<file path="config.mk">
export PLATFORM = asap7
export DESIGN_NAME = multicycle_control_fsm
export DESIGN_NICKNAME = d
export VERILOG_FILES = /design/src/rtl/multicycle_control_fsm.sv
export SDC_FILE = /design/constraint.sdc
export NUM_CORES = 1
export LEC_CHECK = 0
export ABC_AREA = 1
export BUFFER_PORTS_ARGS = -buffer_cell BUFx2_ASAP7_75t_R
export CORE_MARGIN = 1
export CORE_UTILIZATION = 56
export CORNER = TC
export CTS_BUF_LIST = BUFx4_ASAP7_75t_R BUFx8_ASAP7_75t_R
export DETAILED_ROUTE_END_ITERATION = 6
export GPL_TIMING_DRIVEN = 0
export PLACE_DENSITY = 0.83
export SKIP_LAST_GASP = 1
export SLEW_MARGIN = 25
export SYNTH_ARGS = -nofsm -noshare
export SYNTH_HDL_FRONTEND = slang
export SYNTH_SLANG_ARGS = --single-unit
</file>
<file path="constraint.sdc">
# times in ps, capacitances in fF
create_clock -name clk -period 570 [get_ports clk]
set_input_delay 57 -clock clk [delete_from_list [all_inputs] [get_ports clk]]
set_output_delay 57 -clock clk [all_outputs]
set_load 3 [all_outputs]
</file>
<file path="src/rtl/multicycle_control_fsm.sv">
// ---------------------------------------------------------------------------
// multicycle_control_fsm
//
// Main control unit for a multicycle RV32 subset datapath (lw, sw, R-type,
// beq). A Moore state machine steers the shared memory, ALU and register
// file through fetch / decode / execute / writeback. Unsupported opcodes
// park the machine in TRAP until reset. A retired-instruction counter
// increments on each return to FETCH that completes an instruction.
//
// Ports
//   clk            in   single clock, rising edge
//   rst_n          in   asynchronous active-low reset
//   opcode[6:0]    in   instruction opcode (sampled in DECODE and MEMADR)
//   zero           in   ALU zero flag, used in BEQ
//   mem_ready      in   memory access completes this cycle
//   pc_write       out  PC enable
//   adr_src        out  memory address select (0 PC, 1 ALUOut)
//   mem_write      out  memory write strobe
//   ir_write       out  instruction register enable
//   result_src     out  result mux (00 ALUOut, 01 mem data, 10 ALU result)
//   alu_src_a      out  ALU A mux (00 PC, 01 OldPC, 10 reg A)
//   alu_src_b      out  ALU B mux (00 reg B, 01 ImmExt, 10 const 4)
//   alu_op         out  ALU control (00 add, 01 sub, 10 funct decode)
//   reg_write      out  register file write enable
//   illegal_instr  out  high while parked in TRAP
//   instr_retired  out  completed-instruction count, wraps
//   state_o        out  current state encoding
// ---------------------------------------------------------------------------
module multicycle_control_fsm #(
    parameter int CNT_W = 32
) (
    input  logic             clk,
    input  logic             rst_n,
    input  logic [6:0]       opcode,
    input  logic             zero,
    input  logic             mem_ready,
    output logic             pc_write,
    output logic             adr_src,
    output logic             mem_write,
    output logic             ir_write,
    output logic [1:0]       result_src,
    output logic [1:0]       alu_src_a,
    output logic [1:0]       alu_src_b,
    output logic [1:0]       alu_op,
    output logic             reg_write,
    output logic             illegal_instr,
    output logic [CNT_W-1:0] instr_retired,
    output logic [3:0]       state_o
);

    typedef enum logic [3:0] {
        S_FETCH    = 4'd0,
        S_DECODE   = 4'd1,
        S_MEMADR   = 4'd2,
        S_MEMREAD  = 4'd3,
        S_MEMWB    = 4'd4,
        S_MEMWRITE = 4'd5,
        S_EXECR    = 4'd6,
        S_ALUWB    = 4'd7,
        S_BEQ      = 4'd8,
        S_TRAP     = 4'd9
    } state_t;

    localparam logic [6:0] OP_LW   = 7'b0000011;
    localparam logic [6:0] OP_SW   = 7'b0100011;
    localparam logic [6:0] OP_RTYP = 7'b0110011;
    localparam logic [6:0] OP_BEQ  = 7'b1100011;

    state_t             state_q, state_d;
    logic [CNT_W-1:0]   cnt_q, cnt_d;

    // Ungated enables; the async reset masks them below.
    logic pc_write_raw, mem_write_raw, ir_write_raw, reg_write_raw;
    logic retire;

    always_ff @(posedge clk or negedge rst_n) begin
        if (!rst_n) begin
            state_q <= S_FETCH;
            cnt_q   <= '0;
        end else begin
            state_q <= state_d;
            cnt_q   <= cnt_d;
        end
    end

    always_comb begin
        state_d       = state_q;
        pc_write_raw  = 1'b0;
        adr_src       = 1'b0;
        mem_write_raw = 1'b0;
        ir_write_raw  = 1'b0;
        result_src    = 2'b00;
        alu_src_a     = 2'b00;
        alu_src_b     = 2'b00;
        alu_op        = 2'b00;
        reg_write_raw = 1'b0;
        retire        = 1'b0;

        case (state_q)
            S_FETCH: begin
                alu_src_b  = 2'b10;
                result_src = 2'b10;
                if (mem_ready) begin
                    ir_write_raw = 1'b1;
                    pc_write_raw = 1'b1;
                    state_d      = S_DECODE;
                end
            end
            S_DECODE: begin
                // Speculatively form the branch target in ALUOut.
                alu_src_a = 2'b01;
                alu_src_b = 2'b01;
                case (opcode)
                    OP_LW, OP_SW: state_d = S_MEMADR;
                    OP_RTYP:      state_d = S_EXECR;
                    OP_BEQ:       state_d = S_BEQ;
                    default:      state_d = S_TRAP;
                endcase
            end
            S_MEMADR: begin
                alu_src_a = 2'b10;
                alu_src_b = 2'b01;
                state_d   = (opcode == OP_LW) ? S_MEMREAD : S_MEMWRITE;
            end
            S_MEMREAD: begin
                adr_src = 1'b1;
                if (mem_ready) state_d = S_MEMWB;
            end
            S_MEMWB: begin
                result_src    = 2'b01;
                reg_write_raw = 1'b1;
                retire        = 1'b1;
                state_d       = S_FETCH;
            end
            S_MEMWRITE: begin
                adr_src       = 1'b1;
                mem_write_raw = 1'b1;
                if (mem_ready) begin
                    retire  = 1'b1;
                    state_d = S_FETCH;
                end
            end
            S_EXECR: begin
                alu_src_a = 2'b10;
                alu_op    = 2'b10;
                state_d   = S_ALUWB;
            end
            S_ALUWB: begin
                reg_write_raw = 1'b1;
                retire        = 1'b1;
                state_d       = S_FETCH;
            end
            S_BEQ: begin
                alu_src_a    = 2'b10;
                alu_op       = 2'b01;
                pc_write_raw = zero;
                retire       = 1'b1;
                state_d      = S_FETCH;
            end
            S_TRAP: begin
                state_d = S_TRAP;
            end
            // Encodings 10-15 are unreachable; recover quietly to FETCH.
            default: begin
                state_d = S_FETCH;
            end
        endcase

        cnt_d = retire ? cnt_q + CNT_W'(1) : cnt_q;
    end

    // Reset forces FETCH asynchronously, and FETCH would otherwise raise
    // ir_write/pc_write combinationally from mem_ready; mask every enable.
    assign pc_write      = pc_write_raw  & rst_n;
    assign mem_write     = mem_write_raw & rst_n;
    assign ir_write      = ir_write_raw  & rst_n;
    assign reg_write     = reg_write_raw & rst_n;
    assign illegal_instr = (state_q == S_TRAP);
    assign instr_retired = cnt_q;
    assign state_o       = state_q;

endmodule
</file>
Yosys cells after proc, flatten, opt, wreduce, memory -nomap -nowiden --
Cells that the tools add are included.
Storage, ports and cells: register bits 36, input port bits 11, output and inout port bits 50
Operators by class: $add $sub $neg 1, equal/unequal tests 16, multiplexer cells 17, bitwise operators 4, reduce and logical (&&, ||, !) cells 8
Operators with widths (number):
- 32-bit by 1-bit adder with 32-bit output (second input constant) | 1
- 4-bit one-hot mux with 7 select lines | 1
- 4-bit by 3-bit equality test with 1-bit output (second input constant) | 4
- 2-bit one-hot mux with 2 select lines | 4
- 7-bit by 6-bit equality test with 1-bit output (second input constant) | 2
- 4-bit 2-to-1 mux | 3
- 4-bit one-hot mux with 3 select lines | 1
- 4-bit by 2-bit equality test with 1-bit output (second input constant) | 2
- 4-bit equality test (second input constant) | 2
- 2-bit OR reduction | 4
- 7-bit by 2-bit equality test with 1-bit output (second input constant) | 1
- 7-bit equality test (second input constant) | 1
- 2-bit inequality test (second input constant) | 3
- 3-bit OR reduction | 2
- 1-bit 2-to-1 mux | 5
- 1-bit AND | 4
- 4-bit by 1-bit equality test with 1-bit output (second input constant) | 1
- 4-bit zero test | 1
- 1-bit one-hot mux with 2 select lines | 2
- 3-bit 2-to-1 mux | 1
- 3-bit AND reduction | 1

Logic depth before layout (Yosys ltp) --
Gate-level depths: netlist of run 1.
depth after elaboration 4, gate-level depth with buffers 10, depth with buffers taken out 8

Worst setup path after synthesis of run 1 --
OpenSTA, ideal clock, no wires.
path type flip-flop to flip-flop, start point register state_q[3], in the netlist state_o[3], end point register cnt_q[26], in the netlist instr_retired[26], library setup time 25.9 ps, arrival 259.1 ps, data required time 544.1 ps, setup slack 285.0 ps, stages on the path, launching flop included 9, cells stage by stage DFFASRHQNx1 INVx3 NOR2x2 NAND2x2 NOR2x2 OAI21x1 NOR2x2 NAND2x1 XOR2x1
Between the ends: longest elaborated chain between the ends 3
RTL lines:
- from (decl) | line 69 | state_t state_q, state_d;
- from (signal assigned) | line 81 | state_q <= state_d;
- 4-bit equality test / 4-bit by 3-bit equality test with 1-bit output (equally long branches) | line 99 | case (state_q)
- 3-bit OR reduction (no line)
- 1-bit one-hot mux with 2 select lines (*) | line 99
- to (signal assigned) | line 82 | cnt_q <= cnt_d;
- to (decl) | line 70 | logic [CNT_W-1:0] cnt_q, cnt_d;
Mark *: on every way between the ends. The rest lies on a longest branch, timed or not. A chain may end at the register's enable or synchronous reset.

Final worst setup path of run 1 --
start point register state_q[3], in the netlist state_o[3], end point output port pc_write
Between the ends: longest elaborated chain between the ends 3
RTL lines:
- 4-bit equality test / 4-bit zero test (equally long branches) | line 99
- 1-bit one-hot mux with 2 select lines (*) | line 99
- 1-bit AND (*) | line 174 | assign pc_write = pc_write_raw & rst_n;
- to (decl) | line 37 | output logic pc_write,
Marks and branches as above.

==> results of run 1 <==
[cells by family after synthesis]
logic type                Yosys count
DFF                                36
buffers and inverters              58
AOI/OAI and AO/OA                  36
xor gates and xnor gates           23
other                               1
and+or+nand+nor                   137
[critical path: stages, from the launching register on]
cell,delay (ps)
DFFASRHQNx1,88
NAND2x1,41
NOR2x1,31
AND3x1,25
AO21x1,23
BUFx2,23
[power by group]
| group | internal [mW] | switching [mW] |
|---|---|---|
| logic | 0.0670 | 0.101 |
| registers | 0.0781 | 0.0149 |
| clock network | 0.0282 | 0.0251 |
| total | 0.173 | 0.141 |
[cells in the mapped netlist, types with 2 or more instances]
master / n
INVx4: 2
NOR2x2: 6
OAI21x1: 8
DFFASRHQNx1: 36
NOR2x1: 49
NAND3x1: 5
BUFx6f: 5
INVx1: 46
BUFx2: 2
NAND2x2: 3
XOR2x2: 21
XOR2x1: 2
AOI22x1: 2
NOR3x1: 4
OR3x1: 7
AND3x1: 15
AND4x1: 2
INVx3: 2
AND2x2: 14
AOI21x1: 11
AO21x1: 12
NAND2x1: 32
[stage by stage]
step                      std cells  util [%]  area, sq um  worst slack, ps
after CTS                       454      70.2         46.4              225
after detailed placement        446      68.8         45.4              265
after global placement          446      68.8         45.4              268
final                           454      70.2         46.4              226
after floorplan                 326         -         39.3              285
after global routing            454      70.2         46.4              219
[registers in the layout, indices dropped and copies added (netlist names)]
register       flops
state_o            4
instr_retired     32
[routing by layer]
| metal | GRT usage, % | routed length [um] | vias to the layer above |
|---|---|---|---|
| M7 | 0 | 0 | - |
| M6 | 0 | 0 | 0 |
| M5 | 2.29 | 23 | 0 |
| M4 | 4.17 | 78 | 27 |
| M3 | 16.7 | 321 | 144 |
| M2 | 17.0 | 240 | 1429 |
| M1 | - | - | 1053 |
[cell type report]
class	count	area, sq um	area share [%]
inverter	51	2.39	5.16
clock inverter	1	0.0729	0.157
timing repair buffer	60	4.37	9.43
buffer	7	0.875	1.89
clock buffer	7	0.860	1.86
sequential	36	13.6	29.4
multi-input combinational	196	20.8	44.9
tie	36	1.57	3.40
tap	60	1.75	3.77
[how the worst min path moves through the flow]
| stage | from | to | slack (ps) |
|---|---|---|---|
| after global placement | instr_retired[3] | instr_retired[3] | 63 |
| after detailed placement | instr_retired[1] | instr_retired[1] | 64 |
| after global routing | rst_n | instr_retired[4] | 33 |
| after CTS | rst_n | instr_retired[12] | 32 |
| after floorplan | rst_n | instr_retired[0] | 36 |
| final | rst_n | instr_retired[12] | 28 |
==> qor.txt, run 1 <==
post-synthesis sequential area ratio = 36.1%
DIE AREA = 104 sq um
clock net sink count = 36
commonest non-fill, non-tap cell in the layout = BUFx2
Finish-stage setup viols = 0
adder-cell share of the synthesized area = 0%
clk slew on worst S/H paths = 24 ps
Compound-Gate Fraction of Synth Area = 10.3%
FMAX = 2900 MHz
Leak = 36.0 nW
worst hold path class = input pin to async pin
max-slew violation count = 0
Setup Skew = 4.40 ps
FF-to-FF path depth = 8
Fillers = 386
die width = 10.2 um
post-synthesis simple-gate area fraction = 34.9%
I/O pins = 61
largest family of logic cells by synthesized area = simple AND/OR/NAND/NOR gates
post-layout min period = 344 ps
CTS Hold Buffers Added = 0
Resize count post-CTS = 0
DR pass1 iterations = 3
final net count = 404
GPL Wtd Cong = 0.574
Pwr Total = 0.314 mW
vias per cell = 5.84
DRC Markers = 0
CP arrival = 287 ps
CTS buffer count = 5
number of global-route vias before repair = 2483
Unique masters post-synth = 27
fin crit share = 60.4%
Critical Path Start = state_o[3]
CTS root buffer = BUFx4
Critical Path RT = 513 ps
vias = 2653
Syn Area/Cell = 0.130 sq um
# diodes = 0
initial core utilization = 57.2%
reg2reg start = state_o[3]
pin count of the biggest net entering global routing = 40
CP endpoint = pc_write
Tot GR Track Use = 8.21%
Syn Inst Count = 291
RR Endpoint = instr_retired[26]
Critical Path Start Type = register
area delta synth->final = 22.7%
Die H = 10.2 um
hold violation total from the final report = 0
Worst Hold Margin = 28.4 ps
WL/cell = 1.46 um
CTS Buffer Depth = 2
worst-margin pin slew = 167 ps
global route overflow = 0
ys async rst share = 100%
max-cap violations = 0
later-pin clock latency in the skew report = 56 ps
status = complete, no violations
Power per Cell Area = 6770 mW/mm^2
Port Buffers = 60
reg2reg setup slack = 269 ps
#FFs+latches synth = 36
share of cells above drive strength 1 = 32.0%
Crit Path Max Fanout = 5
Primary FF master, synth = DFFASRHQNx1
TritonCTS clock tree = done
violation count after the first detailed-route iteration = 32
DP Wirelength = 536 um
Setup Buffers After CTS = 0
first-pass GRT wire length = 1080 um
Post-Syn Area = 37.8 sq um
crit path kind = register to output pin
Synth Warn # = 1
Worst slew margin = 47.8%
setup TNS = 0 ps
xor/xnor share of the synthesized area = 9.84%
ranking of synthesized cells by area = DFFASRHQNx1, NOR2x1, XOR2x2
total wire length = 664 um
Synth top area share = 36.1%
RSZ-0062 raised after global routing = false
total core area = 66.0 sq um
post-route ant nets = 0
# rows = 30
largest area contributor in the synthesized netlist = DFFASRHQNx1
H-tree Lvls = 2
most frequent cells in the layout = BUFx2, NOR2x1, INVx1
IR Drop Worst-Case VDD = 0.00220 V
kind of end point of the critical path = output pin
Note: power is estimated with default switching activity, not from simulation.
==> run 2: changes to the inputs <==
--- a/config.mk
+++ b/config.mk
@@ -5,7 +5,7 @@
 export SDC_FILE = /design/constraint.sdc
 export NUM_CORES = 1
 export LEC_CHECK = 0
-export ABC_AREA = 1
+export ABC_AREA = 0
 export BUFFER_PORTS_ARGS = -buffer_cell BUFx2_ASAP7_75t_R
 export CORE_MARGIN = 1
 export CORE_UTILIZATION = 56
@@ -13,7 +13,7 @@
 export CTS_BUF_LIST = BUFx4_ASAP7_75t_R BUFx8_ASAP7_75t_R
 export DETAILED_ROUTE_END_ITERATION = 6
 export GPL_TIMING_DRIVEN = 0
-export PLACE_DENSITY = 0.83
+export PLACE_DENSITY = 0.85
 export SKIP_LAST_GASP = 1
 export SLEW_MARGIN = 25
 export SYNTH_ARGS = -nofsm -noshare
==> constraint.sdc (replaced) <==
# times in ps, capacitances in fF
create_clock -name clk -period 360 [get_ports clk]
set_input_delay 36 -clock clk [delete_from_list [all_inputs] [get_ports clk]]
set_output_delay 36 -clock clk [all_outputs]
set_load 3 [all_outputs]
==> run 2 against run 1 <==
Final cell count decreased by 18%. Area after synthesis fell by 17%. First-iteration DRC count is 110% higher. Critical path depth rose by 1. Critical path type is now register to register. Flip-flop and latch count unchanged. Critical endpoint is now instr_retired[31]. Utilization increased by 2.9 points. Global-route usage is 0.51 points higher. Synthesized cell count shrank 25%.
==> qor.txt, run 2 <==
final net count = 330 (-18%)
ranking of synthesized cells by area = DFFASRHQNx1, XNOR2x2, OR4x1
DIE AREA = 89.6 sq um (-14%)
Resize count post-CTS = 0 (unchanged)
final worst setup slack = 29.8 ps (-196 ps)
Worst slew margin = 45.3% (-2.6 points)
max-cap violations = 0 (unchanged)
Finished Layout Cells = 374 (-18%)
M3 WL = 312 um (-2.8%)
CTS Buffer Depth = 2 (unchanged)
WL/cell = 1.62 um (+11%)
worst hold path class = input pin to async pin
total core area = 53.9 sq um (-18%)
max-slew violation count = 0 (unchanged)
count leader, synth = INVx1
Port Buffers = 60 (unchanged)
clk slew on worst S/H paths = 24 ps (about the same)
vias = 2398 (-9.6%)
fin crit share = 91.7%
pin count of the biggest net entering global routing = 41 (+2.5%)
critical path's slowest cell = DFFASRHQNx1
FMAX = 3030 MHz
vias per cell = 6.41 (+9.7%)
post-synthesis sequential area ratio = 43.7% (+7.6 points)
crit path kind = register to register
Synth top area share = 43.7% (+7.6 points)
Primary FF master, synth = DFFASRHQNx1
CP arrival = 371 ps (+83 ps)
M2 wire length = 189 um (-21%)
DR pass1 iterations = 3 (unchanged)
largest area contributor in the synthesized netlist = DFFASRHQNx1
later-pin clock latency in the skew report = 56 ps (about the same)
top layer in use = M5
clock net sink count = 36 (unchanged)
Power per Cell Area = 13100 mW/mm^2 (+93%)
leading post-synthesis cells by instance count = INVx1, DFFASRHQNx1, XNOR2x2
initial core utilization = 57.9% (+0.68 points)
RSZ-0062 raised after global routing = false
reg2reg start = instr_retired[7]
# diodes = 0 (unchanged)
violation count after the first detailed-route iteration = 66 (+110%)
Critical Path RT = 401 ps (-112 ps)
TritonCTS clock tree = done
worst-margin pin slew = 175 ps (+8.20 ps)
total wire length = 605 um (-8.9%)
Syn Inst Count = 217 (-25%)
kind of end point of the critical path = register
commonest non-fill, non-tap cell in the layout = BUFx2
CTS buffer count = 5 (unchanged)
Crit Path Max Fanout = 10 (+5)
# rows = 27 (-10%)
Pwr Total = 0.515 mW (+64%)
#FFs+latches synth = 36 (unchanged)
Critical Path Start = instr_retired[7]
Tot GR Track Use = 8.72% (+0.51 points)
post-layout min period = 330 ps
worst path cell trace = OR5x1 > OR5x1 > AO21x2 > BUFx6f > OR3x1 > XNOR2x2
Syn Area/Cell = 0.144 sq um (+11%)
IR Drop Worst-Case VDD = 0.00439 V (+100%)
Critical Path Start Type = register
post-route ant nets = 0 (unchanged)
number of global-route vias before repair = 2324 (-6.4%)
CTS root buffer = BUFx4
Top Family by Delay on Critical Path = simple AND/OR/NAND/NOR gates
CP most frequent cell = OR5x1
Synth Warn # = 1 (unchanged)
I/O pins = 61 (unchanged)
M4 WL = 68 um (-13%)
DRC Markers = 0 (unchanged)
area delta synth->final = 26.3%
# placed instances = 366 (-18%)
Setup Buffers After CTS = 0 (unchanged)
hold violation total from the final report = 0 (unchanged)
most frequent cells in the layout = BUFx2, INVx1, DFFASRHQNx1, TIEHIx1, XNOR2x2
Setup Skew = 3.71 ps (-0.685 ps)
Worst Hold Margin = 3.76 ps (-24.7 ps)
GPL Wtd Cong = 0.521 (-9.3%)
Finish-stage setup viols = 0 (unchanged)
share of cells above drive strength 1 = 37.5% (+5.5 points)
status = complete, no violations
Unique masters post-synth = 31 (+15%)
first-pass GRT wire length = 1000 um (-7.1%)
die width = 9.47 um (-7.3%)
ys async rst share = 100% (unchanged)
CP bufs+invs = 1 (unchanged)
pre-CTS WS = 29.8 ps (-235 ps)
Post-Syn Area = 31.2 sq um (-17%)
setup TNS = 0 ps (unchanged)
global route overflow = 0 (unchanged)
DP Wirelength = 471 um (-12%)
Die H = 9.47 um (-7.3%)
crit-path max cell delay = 86 ps (-2 ps)
H-tree Lvls = 2 (unchanged)
CTS Hold Buffers Added = 0 (unchanged)
max reg flops = 32 (unchanged)
Leak = 31.8 nW (-12%)
## run 2: path summary, 6_finish.rpt
kind / depth (start not counted) / endpoint / slack [ps]
min in group clk: 3 / state_o[3] / 28
setup / recovery: 6 / instr_retired[31] / 30
hold reg to reg: 1 / instr_retired[20] / 64
setup reg to reg: 6 / instr_retired[31] / 30
max in group asynchronous: 1 / state_o[3] / 314
hold / removal: 1 / instr_retired[17] / 4
## run 2: logic make-up after synthesis
kind of cell               count (synthesis)  synth area share [%]
and+or+nand+nor                           76                  23.4
buffers and inverters                     48                  7.99
DFF                                       36                  43.7
xor gates and xnor gates                  29                  15.3
AOI/OAI and AO/OA                         26                  9.06
adders and majority gates                  1                 0.420
other                                      1                 0.140
## run 2: layout make-up
type | count | area, sq um
Multi-Input combinational cell | 132 | 15.0
Fill cell | 317 | 14.5
Sequential cell | 36 | 13.6
Timing Repair Buffer | 60 | 4.37
Inverter | 39 | 1.72
Tap cell | 54 | 1.57
Tie cell | 36 | 1.57
Buffer | 9 | 0.773
Clock buffer | 5 | 0.510
Clock inverter | 3 | 0.219
## run 2: power by group
group	total (mW)	switching, mW	internal (mW)
registers	0.164	0.0252	0.138
clock network	0.0702	0.0419	0.0283
logic	0.282	0.154	0.128
total	0.515	0.221	0.295
## run 2: worst register-to-register path, stage delays in order, from the launching register on
cell	delay, ps
DFFASRHQNx1	86
OR5x1	61
OR5x1	49
AO21x2	33
BUFx6f	25
OR3x1	32
XNOR2x2	30
## run 2: stage by stage
step | cell area (sq um) | util, %
5_1_grt | 39.4 | 73.1
4_1_cts | 39.4 | 73.1
3_3_place_gp | 38.7 | 71.7
6_report | 39.4 | 73.1
3_5_place_dp | 38.7 | 71.7
2_1_floorplan | 32.7 | -
## run 2: metal layers
metal | GRT usage [%] | vias to the layer above
M1 | - | 890
M6 | 0 | 0
M5 | 3.72 | 0
M2 | 17.9 | 1291
M3 | 17.9 | 174
M7 | 0 | -
M4 | 3.10 | 43
